## src/rtl/prio_enc_reg.sv

```systemverilog
// Registered N-input priority encoder with a one-entry valid/ready output stage.
// MODE 0 picks the highest set index; MODE 1 round-robins from a rotating pointer.
module prio_enc_reg #(
  parameter int N    = 8,
  parameter int W    = $clog2(N),
  parameter int MODE = 0
) (
  input  logic         clk,
  input  logic         rst,
  input  logic [N-1:0] req,
  input  logic         out_ready,
  output logic         out_valid,
  output logic [W-1:0] out_idx,
  output logic         out_multi
);

  typedef enum logic {
    S_EMPTY = 1'b0,
    S_FULL  = 1'b1
  } state_t;

  state_t       r_state;
  logic [W-1:0] r_idx;
  logic         r_multi;

  logic         w_load;
  logic         w_any;
  logic         w_multi;
  logic [W-1:0] w_win;

  assign w_load  = (r_state == S_EMPTY) || out_ready;
  assign w_any   = |req;
  // Clearing the lowest set bit leaves something only if two or more bits were set.
  assign w_multi = |(req & (req - N'(1)));

  generate
    if (MODE == 1) begin : g_rr
      logic [W-1:0] r_ptr;
      logic [W-1:0] w_lo_idx;
      logic [W-1:0] w_hi_idx;
      logic         w_lo_found;

      // Search order ptr..0 then N-1..ptr+1 equals: highest set bit at or below
      // ptr if any, otherwise the highest set bit overall.
      always_comb begin
        // NOTE: every output of a combinational block gets a default first so no latch is inferred.
        w_lo_found = 1'b0;
        w_lo_idx   = '0;
        w_hi_idx   = '0;
        for (int i = 0; i < N; i++) begin
          if (req[i]) begin
            w_hi_idx = W'(i);
            if (i <= int'(r_ptr)) begin
              w_lo_found = 1'b1;
              w_lo_idx   = W'(i);
            end
          end
        end
      end

      assign w_win = w_lo_found ? w_lo_idx : w_hi_idx;

      always_ff @(posedge clk) begin
        if (rst) begin
          r_ptr <= W'(N - 1);
        end else if (w_load && w_any) begin
          r_ptr <= (w_win == '0) ? W'(N - 1) : w_win - W'(1);
        end
      end
    end else begin : g_fixed
      logic [W-1:0] w_hi_idx;

      always_comb begin
        w_hi_idx = '0;
        for (int i = 0; i < N; i++) begin
          if (req[i]) w_hi_idx = W'(i);
        end
      end

      assign w_win = w_hi_idx;
    end
  endgenerate

  // Index and multi flag are left untouched on an empty load; they are don't-care while invalid.
  always_ff @(posedge clk) begin
    // NOTE: sequential state uses non-blocking assignments so every register samples pre-edge values.
    if (rst) begin
      r_state <= S_EMPTY;
      r_idx   <= '0;
      r_multi <= 1'b0;
    end else if (w_load) begin
      if (w_any) begin
        r_state <= S_FULL;
        r_idx   <= w_win;
        r_multi <= w_multi;
      end else begin
        r_state <= S_EMPTY;
      end
    end
  end

  assign out_valid = (r_state == S_FULL);
  assign out_idx   = r_idx;
  assign out_multi = r_multi;

endmodule

```

## config.mk

```make
export PLATFORM = ihp-sg13g2
export DESIGN_NAME = prio_enc_reg
export DESIGN_NICKNAME = d
export VERILOG_FILES = /design/src/rtl/prio_enc_reg.sv
export SDC_FILE = /design/constraint.sdc
export NUM_CORES = 1
export LEC_CHECK = 0
export ABC_CLOCK_PERIOD_IN_PS = 1300
export BUFFER_PORTS_ARGS = -buffer_cell sg13g2_buf_2
export CORE_AREA = 20 20 83 86
export CTS_CLUSTER_DIAMETER = 150
export CTS_CLUSTER_SIZE = 8
export DETAILED_ROUTE_END_ITERATION = 10
export DIE_AREA = 0 0 103 106
export PLACE_DENSITY_LB_ADDON = 0.3
export SLEW_MARGIN = 10
export SYNTH_ARGS = -nofsm -noshare
export SYNTH_HDL_FRONTEND = slang
export SYNTH_SLANG_ARGS = --single-unit
```

## constraint.sdc

```tcl
create_clock -name clk -period 1.3 [get_ports clk]
set_input_delay 0.065 -clock clk [delete_from_list [all_inputs] [get_ports clk]]
set_output_delay 0.065 -clock clk [all_outputs]
set_load 0.005 [all_outputs]
```

## After elaboration in Yosys (flattened, before gate mapping)

Index checks and enable logic that the tools add are counted.

- Bits in registers: 5
- Input port bits: 11
- Output and inout bits: 5

- Add/sub/neg operators: 1
- Multiplexer cells: 8
- Bitwise gates (word level): 2
- Reductions and logical operators: 4

Operators with widths:

| operator | number |
|---|---|
| $reduce_or 8->1 | 2 |
| $mux 3 | 5 |
| $and 8x8->8 | 1 |
| $sub 8x1->8 const B | 1 |
| $mux 1 | 2 |
| $mux 2 | 1 |
| $reduce_and 2->1 | 1 |
| $logic_or 1x1->1 | 1 |
| $not 1->1 | 1 |

## Depth between registers and ports, before layout

Gate-level depths: netlist (run 1).

- Depth in word-level cells: 7
- Mapped depth: 4

## Worst setup path before layout (run 1)

OpenSTA, ideal clock, no wires.

- Path kind: input to register
- Start: input port req[2]
- End: register r_idx[1], in the netlist out_idx[1]
- Setup time: 0.116 ns
- Arrival time: 0.644 ns
- Slack: 0.540 ns
- Stages: 4
- Cells stage by stage: nor4_2 -> a21oi_2 -> mux2_1 -> and2_1

- Cells in the longest elaborated chain, start to end: 6
- Elaborated cells between the ends (all ways): 8
- Classes of those cells: mux: 6; reduce/logical: 2

RTL lines:

| element | line | source |
|---|---|---|
| start: declaration | 10 | `input logic [N-1:0] req,` |
| $mux 2 | 76 | `if (req[i]) w_hi_idx = W'(i);` |
| $mux 3 (5 in a row) | 76 |  |
| end signal: assignment | 94 | `r_idx <= w_win;` |
| end: declaration | 23 | `logic [W-1:0] r_idx;` |

Parallel ways exist; a longest one is shown, timed or not.
A chain may end at the register's enable or synchronous reset.

## Worst setup path after layout (run 1)

- Start: register r_state, in the netlist out_valid
- End: register r_idx[1], in the netlist out_idx[1]

- Cells in the longest elaborated chain, start to end: 3

RTL lines:

| element | line | source |
|---|---|---|
| start: declaration | 22 | `state_t r_state;` |
| start signal: assignment | 88 | `r_state <= S_EMPTY;` |
| start signal: assignment | 93 | `r_state <= S_FULL;` |
| start signal: assignment | 97 | `r_state <= S_EMPTY;` |
| $not 1->1 | 31 | `assign w_load = (r_state == S_EMPTY) \|\| out_ready;` |
| $logic_or 1x1->1 | 31 |  |
| $reduce_and 2->1 (no line) | n/a |  |

Every way passes these cells.

==> results of run 1 <==
cell families after synthesis:
family | after synthesis | synth area share, %
DFF | 5 | 39.9
and+or+nand+nor | 19 | 30.5
buffers and inverters | 3 | 2.66
AOI/OAI and AO/OA | 13 | 22.8
other | 1 | 1.18
muxes | 1 | 2.96
final timing paths:
kind                            startpoint          to  slack (ns)
worst max-delay path             out_valid  out_idx[1]        0.51
worst min-delay path                   rst  out_idx[2]        0.04
worst max register to register   out_valid  out_idx[1]        0.51
worst min register to register  out_idx[2]  out_idx[2]        0.30
per-layer routing:
| metal | up-vias | GRT usage [%] | share of wire, % |
|---|---|---|---|
| Metal1 | 196 | - | - |
| Metal2 | 139 | 5.10 | 58 |
| Metal3 | 0 | 3.29 | 42 |
| Metal4 | 0 | 0 | 0 |
| Metal5 | - | 0 | 0 |
flip-flops by register name, indices dropped and copies added, names as in the netlist:
| register | count |
|---|---|
| out_multi | 1 |
| out_idx | 3 |
| out_valid | 1 |
synth_stat cells (all sizes together):
| library cell | number | area, sq um |
|---|---|---|
| a21oi | 5 | 50.8 |
| dfrbpq | 5 | 245 |
| nor2 | 5 | 36.3 |
| o21ai | 5 | 45.4 |
| a221oi | 3 | 43.5 |
| inv | 3 | 16.3 |
| nand2b | 3 | 27.2 |
| nor3 | 3 | 27.2 |
| and2 | 2 | 18.1 |
| nor4 | 2 | 43.5 |
| mux2 | 1 | 18.1 |
| nand2 | 1 | 7.26 |
| nand3 | 1 | 9.07 |
| nor2b | 1 | 9.07 |
| or2 | 1 | 9.07 |
| tiehi | 1 | 7.26 |
metrics by stage:
step,power [mW],area (sq um)
finish,0.358,811
global route,0.382,811
CTS,0.363,811
detailed placement,0.276,778
global placement,0.277,778
floorplan,0.245,642
layout make-up:
cell class	count	area [sq um]	share of cell area, %
Clock inverter	1	5.44	0.671
Multi-Input combinational cell	33	345	42.5
Clock buffer	3	27.2	3.36
Inverter	3	16.3	2.01
Timing Repair Buffer	15	136	16.8
Sequential cell	5	245	30.2
Tie cell	5	36.3	4.47
where the power goes:
group          switching (mW)  internal, mW  total [mW]
sequential            0.00348         0.217       0.221
combinational          0.0272        0.0254      0.0526
clock                  0.0372        0.0475      0.0849
==> flow_metrics.env, run 1 <==
export IMPL_status="finished clean"
export IMPL_ios=16
export IMPL_clock_skew_ns=0.00183
export IMPL_area_growth_pct=32.2
export IMPL_setup_viol=0
export IMPL_worst_hold_path_type="in -> reg"
export IMPL_port_buffers=15
export IMPL_cp_data_arrival_time_ns=0.82
export IMPL_grt_setup_unrepaired="no"
export IMPL_dieHeight_um=106
export IMPL_finalCriticalPeriod_ns=0.790
export IMPL_stdcell_count=65
export IMPL_yosysSeqAreaShare_pct=39.9
export IMPL_final_cell_mix="buf_2 (18), o21ai_1 (5), nor2_1 (5), dfrbpq_1 (5), tiehi (5)"
export IMPL_holdWs_ns=0.0420
export IMPL_htree_levels=1
export IMPL_overflow=0
export IMPL_first_iter_violations=34
export IMPL_drv_cap=0
export IMPL_ys_warn_count=1
export IMPL_dp_cells=61
export IMPL_power_density_nw_per_um2=442
export IMPL_timing_final_crit_share_pct=60.8
export IMPL_wl_metal4_um=0
export IMPL_viasPerCell=5.15
export IMPL_dieWidth_um=103
export IMPL_synth_avg_cell_area_sq_um=14.6
export IMPL_cts_sinks=5
export IMPL_post_cts_resized=0
export IMPL_drive_gt1_share_pct=32.3
export IMPL_startpoint_type="register"
export IMPL_postCtsSetupRepairBufs=0
export IMPL_finalMaxSlewViolations=0
export IMPL_critical_path_slowest_cell="dfrbpq_1"
export IMPL_vias=335
export IMPL_cp_required_ns=1.33
export IMPL_track_usage_pct=2.03
export IMPL_grt_max_degree=8
export IMPL_first_global_vias=369
export IMPL_cp_num_cells=4
export IMPL_max_freq_mhz=1270
export IMPL_post_drt_wl_per_cell_um=21.0
export IMPL_tapCellCount=0
export IMPL_cts_tree="built"
export IMPL_die_area_sq_um=10900
export IMPL_fin_setup_tns_ns=0
export IMPL_cts_buffers=3
export IMPL_peakVddDrop_mv=1.98
export IMPL_post_place_ws_ns=0.386
export IMPL_rows=16
export IMPL_fin_nets=77
export IMPL_worst_slack_ns=0.510
export IMPL_finalHoldViolCount=0
export IMPL_clkTransAtPathRegs_ns=0.04
export IMPL_final_common_cell="buf_2"
export IMPL_drv_fanout=0
export IMPL_num_fill_cells=285
export IMPL_final_util_pct=21.5
export IMPL_path_cells="nor2b_1, a21oi_2, mux2_1, and2_1"
export IMPL_drcViolationCount=0
export IMPL_start_util_pct=16.2
export IMPL_syn_inst=42
export IMPL_crit_fanout=5
export IMPL_clk_latency_ns=0.14
export IMPL_synth_cell_type_count=17
export IMPL_cpLargestDelayFamily="simple AND/OR/NAND/NOR gates"
export IMPL_wirelength_metal2_um=799
export IMPL_critPathCaptureType="register"
export IMPL_ys_ff_latch=5
export IMPL_wl_metal3_um=568
export IMPL_hold_depth=2
export IMPL_place_gp_congestion=0.471
export IMPL_p_leak_nw=185
export IMPL_antennaDiodeCount=0
export IMPL_antenna_found_initial=0
export IMPL_synth_area_sq_um=613
export IMPL_grt_pass1_wl_um=2200
export IMPL_crit_buf_inv=0
export IMPL_path_class="reg -> reg"
export IMPL_slowest_delay_ns=0.19
export IMPL_dr_pass1_iters=3
export IMPL_ant_nets=0
export IMPL_tightest_slew_ns=0.251
export IMPL_slew_headroom_pct=90.0
export IMPL_ctsHoldBuffers=0
export IMPL_core_sq_um=3770
export IMPL_r2r_cells=4
export IMPL_wirelength_um=1370
export IMPL_clock_path_buffers=2
export IMPL_root_buffer="buf_2"
Power figures use the tool's default switching activity.
==> run 2: changes to the inputs <==
--- a/config.mk
+++ b/config.mk
@@ -5,7 +5,8 @@
 export SDC_FILE = /design/constraint.sdc
 export NUM_CORES = 1
 export LEC_CHECK = 0
-export ABC_CLOCK_PERIOD_IN_PS = 1300
+export ABC_AREA = 1
+export ABC_CLOCK_PERIOD_IN_PS = 800
 export BUFFER_PORTS_ARGS = -buffer_cell sg13g2_buf_2
 export CORE_AREA = 20 20 83 86
 export CTS_CLUSTER_DIAMETER = 150
==> constraint.sdc (replaced) <==
create_clock -name clk -period 0.8 [get_ports clk]
set_input_delay 0.04 -clock clk [delete_from_list [all_inputs] [get_ports clk]]
set_output_delay 0.04 -clock clk [all_outputs]
set_load 0.005 [all_outputs]
==> run 2 against run 1 <==
Net effect: global-route usage increased by 0.077 points; sequential share of layout area down 3.9 points; area after synthesis increased by 19%; clock skew barely moved; highest routed layer is now Metal4; final area increased by 15%; fmax rose by 11%; die area unchanged; non-clock buffer count increased by 1; largest cell class unchanged; combinational power increased by 94%; power grew 68%.
==> flow_metrics.env, run 2 <==
export IMPL_status="finished clean"
export IMPL_drcViolationCount=0
export IMPL_crit_fanout=5
export IMPL_critPathLaunch="out_valid"
export IMPL_synthTopCellsByCount="nand2_1 (21), inv_1 (10), nor2_2 (7)"
export IMPL_clock_path_buffers=2
export IMPL_synth_avg_cell_area_sq_um=11.4
export IMPL_first_iter_violations=7
export IMPL_max_freq_mhz=1400
export IMPL_cp_data_arrival_time_ns=0.74
export IMPL_wirelength_um=1420
export IMPL_dieWidth_um=103
export IMPL_start_util_pct=19.3
export IMPL_antenna_found_initial=0
export IMPL_worstSetupEndpoint="out_multi"
export IMPL_grt_setup_unrepaired="no"
export IMPL_ys_ff_latch=5
export IMPL_clock_skew_ns=0.00181
export IMPL_fin_setup_tns_ns=0
export IMPL_largest_register_ffs=3
export IMPL_ys_warn_count=1
export IMPL_antennaDiodeCount=0
export IMPL_dieHeight_um=106
export IMPL_p_leak_nw=177
export IMPL_grt_pass1_wl_um=2440
export IMPL_setup_viol=0
export IMPL_drv_fanout=0
export IMPL_grt_max_degree=6
export IMPL_synth_cell_type_count=15
export IMPL_multi_input_area_sq_um=421
export IMPL_worst_slack_ns=0.0863
export IMPL_path_class="reg -> reg"
export IMPL_htree_levels=1
export IMPL_synth_area_leader_cell="dfrbpq_1"
export IMPL_holdWs_ns=0.0297
export IMPL_worst_hold_path_type="in -> reg"
export IMPL_syn_inst=64
export IMPL_final_common_cell="nand2_1"
export IMPL_synth_area_sq_um=728
export IMPL_drive_gt1_share_pct=35.2
export IMPL_r2r_setup_slack_ns=0.09
export IMPL_core_sq_um=3770
export IMPL_cp_required_ns=0.83
export IMPL_yosysSeqAreaShare_pct=33.7
export IMPL_drv_cap=0
export IMPL_post_place_ws_ns=0.0907
export IMPL_cts_buffers=3
export IMPL_wirelength_metal2_um=671
export IMPL_dr_pass1_iters=4
export IMPL_area_growth_pct=28.2
export IMPL_post_cts_resized=0
export IMPL_fin_nets=100
export IMPL_ant_nets=0
export IMPL_final_cell_mix="nand2_1 (21), buf_2 (18), inv_1 (11)"
export IMPL_ios=16
export IMPL_finalCriticalPeriod_ns=0.714
export IMPL_finalHoldViolCount=0
export IMPL_rr_endpoint="out_multi"
export IMPL_slew_headroom_pct=95.3
export IMPL_r2r_start="out_valid"
export IMPL_clkTransAtPathRegs_ns=0.04
export IMPL_viasPerCell=4.45
export IMPL_synth_top_area_share_pct=33.7
export IMPL_post_drt_wl_per_cell_um=16.1
export IMPL_finalMaxSlewViolations=0
export IMPL_timing_final_crit_share_pct=89.2
export IMPL_track_usage_pct=2.11
export IMPL_yosysMostFrequentCell="nand2_1"
export IMPL_clk_latency_ns=0.14
export IMPL_peakVddDrop_mv=3.10
export IMPL_final_util_pct=24.7
export IMPL_power_density_nw_per_um2=645
export IMPL_vias=392
export IMPL_postCtsSetupRepairBufs=0
export IMPL_startpoint_type="register"
export IMPL_root_buffer="buf_2"
export IMPL_cts_sinks=5
export IMPL_synth_ff_type="dfrbpq_1"
export IMPL_synthTopCellsByArea="dfrbpq_1 (34%), nand2_1 (21%), nor2_2 (10%), inv_1 (7.5%), nor2_1 (6.0%)"
export IMPL_port_buffers=15
export IMPL_num_fill_cells=287
export IMPL_place_gp_congestion=0.505
export IMPL_critPathCaptureType="register"
export IMPL_regArea_sq_um=245
export IMPL_die_area_sq_um=10900
export IMPL_tightest_slew_ns=0.117
export IMPL_cts_tree="built"
export IMPL_first_global_vias=451
export IMPL_wl_metal4_um=24
export IMPL_tapCellCount=0
export IMPL_ctsHoldBuffers=0
export IMPL_r2r_cells=5
export IMPL_wl_metal3_um=723
export IMPL_overflow=0
export IMPL_place_hpwl_um=1240
export IMPL_rows=16
run 2: cell count changes in the layout (fill, tap and decap cells not counted), sizes merged, moves of 3 or more:
cell,delta
nand2,+23
nor2,+8
inv,+7
a21oi,-3
a221oi,-3
nor3,-3
o21ai,-3
run 2: cells by family after synthesis:
group / Yosys count / share of synthesized area, %
AOI/OAI and AO/OA: 4 / 4.99
other: 1 / 0.998
and+or+nand+nor: 44 / 52.9
buffers and inverters: 10 / 7.48
DFF: 5 / 33.7
run 2: how the worst min path moves through the flow:
stage | to | from | depth (start not counted)
after floorplan | out_valid | rst | 1
after global placement | out_idx[2] | rst | 2
after detailed placement | out_idx[2] | rst | 2
after CTS | out_idx[2] | rst | 2
after global routing | out_idx[2] | rst | 2
final | out_idx[2] | rst | 2
run 2: layout make-up:
class	instances	share of cell area, %
clock buffers	3	2.92
clock inverters	1	0.584
inverters	10	5.84
multi-input cells	48	45.1
flip-flops and latches	5	26.3
tie cells	5	3.89
repair buffers	16	15.4
run 2: routing by layer:
layer	vias up	part of all wire, %	global-route usage [%]
Metal1	235	-	-
Metal2	151	47	4.78
Metal3	6	51	3.79
Metal4	0	1.7	0
Metal5	-	0	0
run 2: stage by stage:
| step | cells | power (mW) | area, sq um |
|---|---|---|---|
| after floorplan | 68 | 0.418 | 757 |
| after global placement | 84 | 0.465 | 900 |
| after detailed placement | 84 | 0.465 | 900 |
| after CTS | 88 | 0.610 | 933 |
| after global routing | 88 | 0.640 | 933 |
| final | 88 | 0.601 | 933 |
run 2: power by group:
group / internal, mW / switching [mW]
Combinational: 0.0501 / 0.0523
Clock: 0.0773 / 0.0637
Sequential: 0.353 / 0.00474
Total: 0.480 / 0.121
run 2: worst max-delay path, stage by stage, from the launching register on:
cell and delay [ns]:
dfrbpq_1 0.18, nand2b_1 0.05, nor2b_2 0.16, nand2_1 0.07
nor2_1 0.09, nor2_2 0.05
==> run 3: changes to the inputs <==
--- a/config.mk
+++ b/config.mk
@@ -8,9 +8,11 @@
 export ABC_AREA = 1
 export ABC_CLOCK_PERIOD_IN_PS = 800
 export BUFFER_PORTS_ARGS = -buffer_cell sg13g2_buf_2
+export CELL_PAD_IN_SITES_DETAIL_PLACEMENT = 0
+export CELL_PAD_IN_SITES_GLOBAL_PLACEMENT = 2
 export CORE_AREA = 20 20 83 86
 export CTS_CLUSTER_DIAMETER = 150
-export CTS_CLUSTER_SIZE = 8
+export CTS_CLUSTER_SIZE = 4
 export DETAILED_ROUTE_END_ITERATION = 10
 export DIE_AREA = 0 0 103 106
 export PLACE_DENSITY_LB_ADDON = 0.3
==> run 3 against run 2 <==
Net effect: non-clock buffer count unchanged; global-route usage down 0.058 points; via count shrank 2.3%; critical endpoint unchanged; largest cell class unchanged; highest routed layer unchanged.
==> flow_metrics.env, run 3 (synthesis gave the netlist of run 2 again) <==
export IMPL_p_int_uw=480
export IMPL_dr_pass1_iters=4
export IMPL_power_density_nw_per_um2=646
export IMPL_cts_tree="built"
export IMPL_finalHoldViolCount=0
export IMPL_place_gp_congestion=0.503
export IMPL_status="finished clean"
export IMPL_grt_max_degree=6
export IMPL_critPathCaptureType="register"
export IMPL_setup_viol=0
export IMPL_postCtsSetupRepairBufs=0
export IMPL_drv_cap=0
export IMPL_wl_metal4_um=6
export IMPL_r2r_start="out_valid"
export IMPL_dieWidth_um=103
export IMPL_finalCriticalPeriod_ns=0.716
export IMPL_start_util_pct=19.3
export IMPL_fin_nets=100
export IMPL_stdcell_count=88
export IMPL_ant_nets=0
export IMPL_antennaDiodeCount=0
export IMPL_finalMaxSlewViolations=0
export IMPL_clkPwrFrac_pct=23.7
export IMPL_tightest_slew_ns=0.124
export IMPL_path_class="reg -> reg"
export IMPL_startpoint_type="register"
export IMPL_post_cts_resized=0
export IMPL_htree_levels=1
export IMPL_p_leak_nw=176
export IMPL_final_common_cell="nand2_1"
export IMPL_grt_pass1_wl_um=2380
export IMPL_peakVddDrop_mv=1.58
export IMPL_first_iter_violations=8
export IMPL_routed_top_layer="Metal4"
export IMPL_hp_start="rst"
export IMPL_wl_metal3_um=682
export IMPL_combPwrFrac_pct=17.0
export IMPL_cp_data_arrival_time_ns=0.74
export IMPL_track_usage_pct=2.05
export IMPL_port_buffers=15
export IMPL_root_buffer="buf_2"
export IMPL_critPathLaunch="out_valid"
export IMPL_timing_final_crit_share_pct=89.5
export IMPL_clkTransAtPathRegs_ns=0.04
export IMPL_wirelength_um=1420
export IMPL_grt_setup_unrepaired="no"
export IMPL_antenna_found_initial=0
export IMPL_die_area_sq_um=10900
export IMPL_area_growth_pct=28.2
export IMPL_slew_headroom_pct=95.1
export IMPL_post_drt_wl_per_cell_um=16.1
export IMPL_clk_latency_ns=0.14
export IMPL_power_frac_seq_pct=59.3
export IMPL_post_place_ws_ns=0.0772
export IMPL_max_freq_mhz=1400
export IMPL_dp_cells=84
export IMPL_drive_gt1_share_pct=35.2
export IMPL_ios=16
export IMPL_finalPower_uw=603
export IMPL_largest_register_ffs=3
export IMPL_cts_sinks=5
export IMPL_wirelength_metal2_um=730
export IMPL_num_fill_cells=288
export IMPL_first_global_vias=430
export IMPL_cp_required_ns=0.83
export IMPL_rows=16
export IMPL_overflow=0
export IMPL_clock_skew_ns=0.00395
export IMPL_drv_fanout=0
export IMPL_core_sq_um=3770
export IMPL_drcViolationCount=0
export IMPL_viasPerCell=4.35
export IMPL_fin_setup_tns_ns=0
export IMPL_worst_hold_path_type="in -> reg"
export IMPL_final_cell_mix="nand2_1 (21), buf_2 (18), inv_1 (11)"
export IMPL_dieHeight_um=106
export IMPL_switchingPower_uw=122
export IMPL_clock_path_buffers=2
export IMPL_ctsHoldBuffers=0
export IMPL_place_hpwl_um=1250
export IMPL_vias=383
export IMPL_worst_slack_ns=0.0843
export IMPL_tapCellCount=0
export IMPL_switching_share_pct=20.3
export IMPL_crit_fanout=5
export IMPL_cts_buffers=3
run 3: power by group through the flow:
stage                     Sequential [mW]  Clock (mW)  Combinational [mW]
after detailed placement            0.361           0               0.105
after CTS                           0.358       0.150               0.105
final                               0.357       0.143               0.102
after global routing                0.359       0.161               0.117
after global placement              0.361           0               0.106
after floorplan                     0.361           0              0.0573
run 3: final timing paths:
check,endpoint,slack [ns],cells after the start
hold / removal,out_valid,0.03,2
setup reg to reg,out_multi,0.08,5
setup / recovery,out_multi,0.08,5
hold reg to reg,out_idx[1],0.31,2
run 3: metrics by stage:
step	util, %	hold slack [ns]	area [sq um]
2_1_floorplan	-	0.0927	757
3_3_place_gp	23.8	0.183	900
3_5_place_dp	23.8	0.183	900
4_1_cts	24.7	0.0237	933
5_1_grt	24.7	0.0190	933
6_report	24.7	0.0260	933
run 3: area by class of cell:
type | count | area, sq um | area share (%)
Multi-Input combinational cell | 48 | 421 | 45.1
Sequential cell | 5 | 245 | 26.3
Timing Repair Buffer | 16 | 143 | 15.4
Inverter | 10 | 54.4 | 5.84
Tie cell | 5 | 36.3 | 3.89
Clock buffer | 3 | 27.2 | 2.92
Clock inverter | 1 | 5.44 | 0.584
run 3: per-layer routing:
| layer | GRT usage [%] | up-vias |
|---|---|---|
| Metal1 | - | 234 |
| Metal5 | 0 | - |
| Metal4 | 0 | 0 |
| Metal2 | 4.97 | 147 |
| Metal3 | 3.46 | 2 |
run 3: worst max-delay path, cell delays in order, from the launching register on:
cell and delay (ns):
dfrbpq_1 0.18, nand2b_1 0.05, nor2b_2 0.17, nand2_1 0.07, nor2_1 0.08, nor2_2 0.05
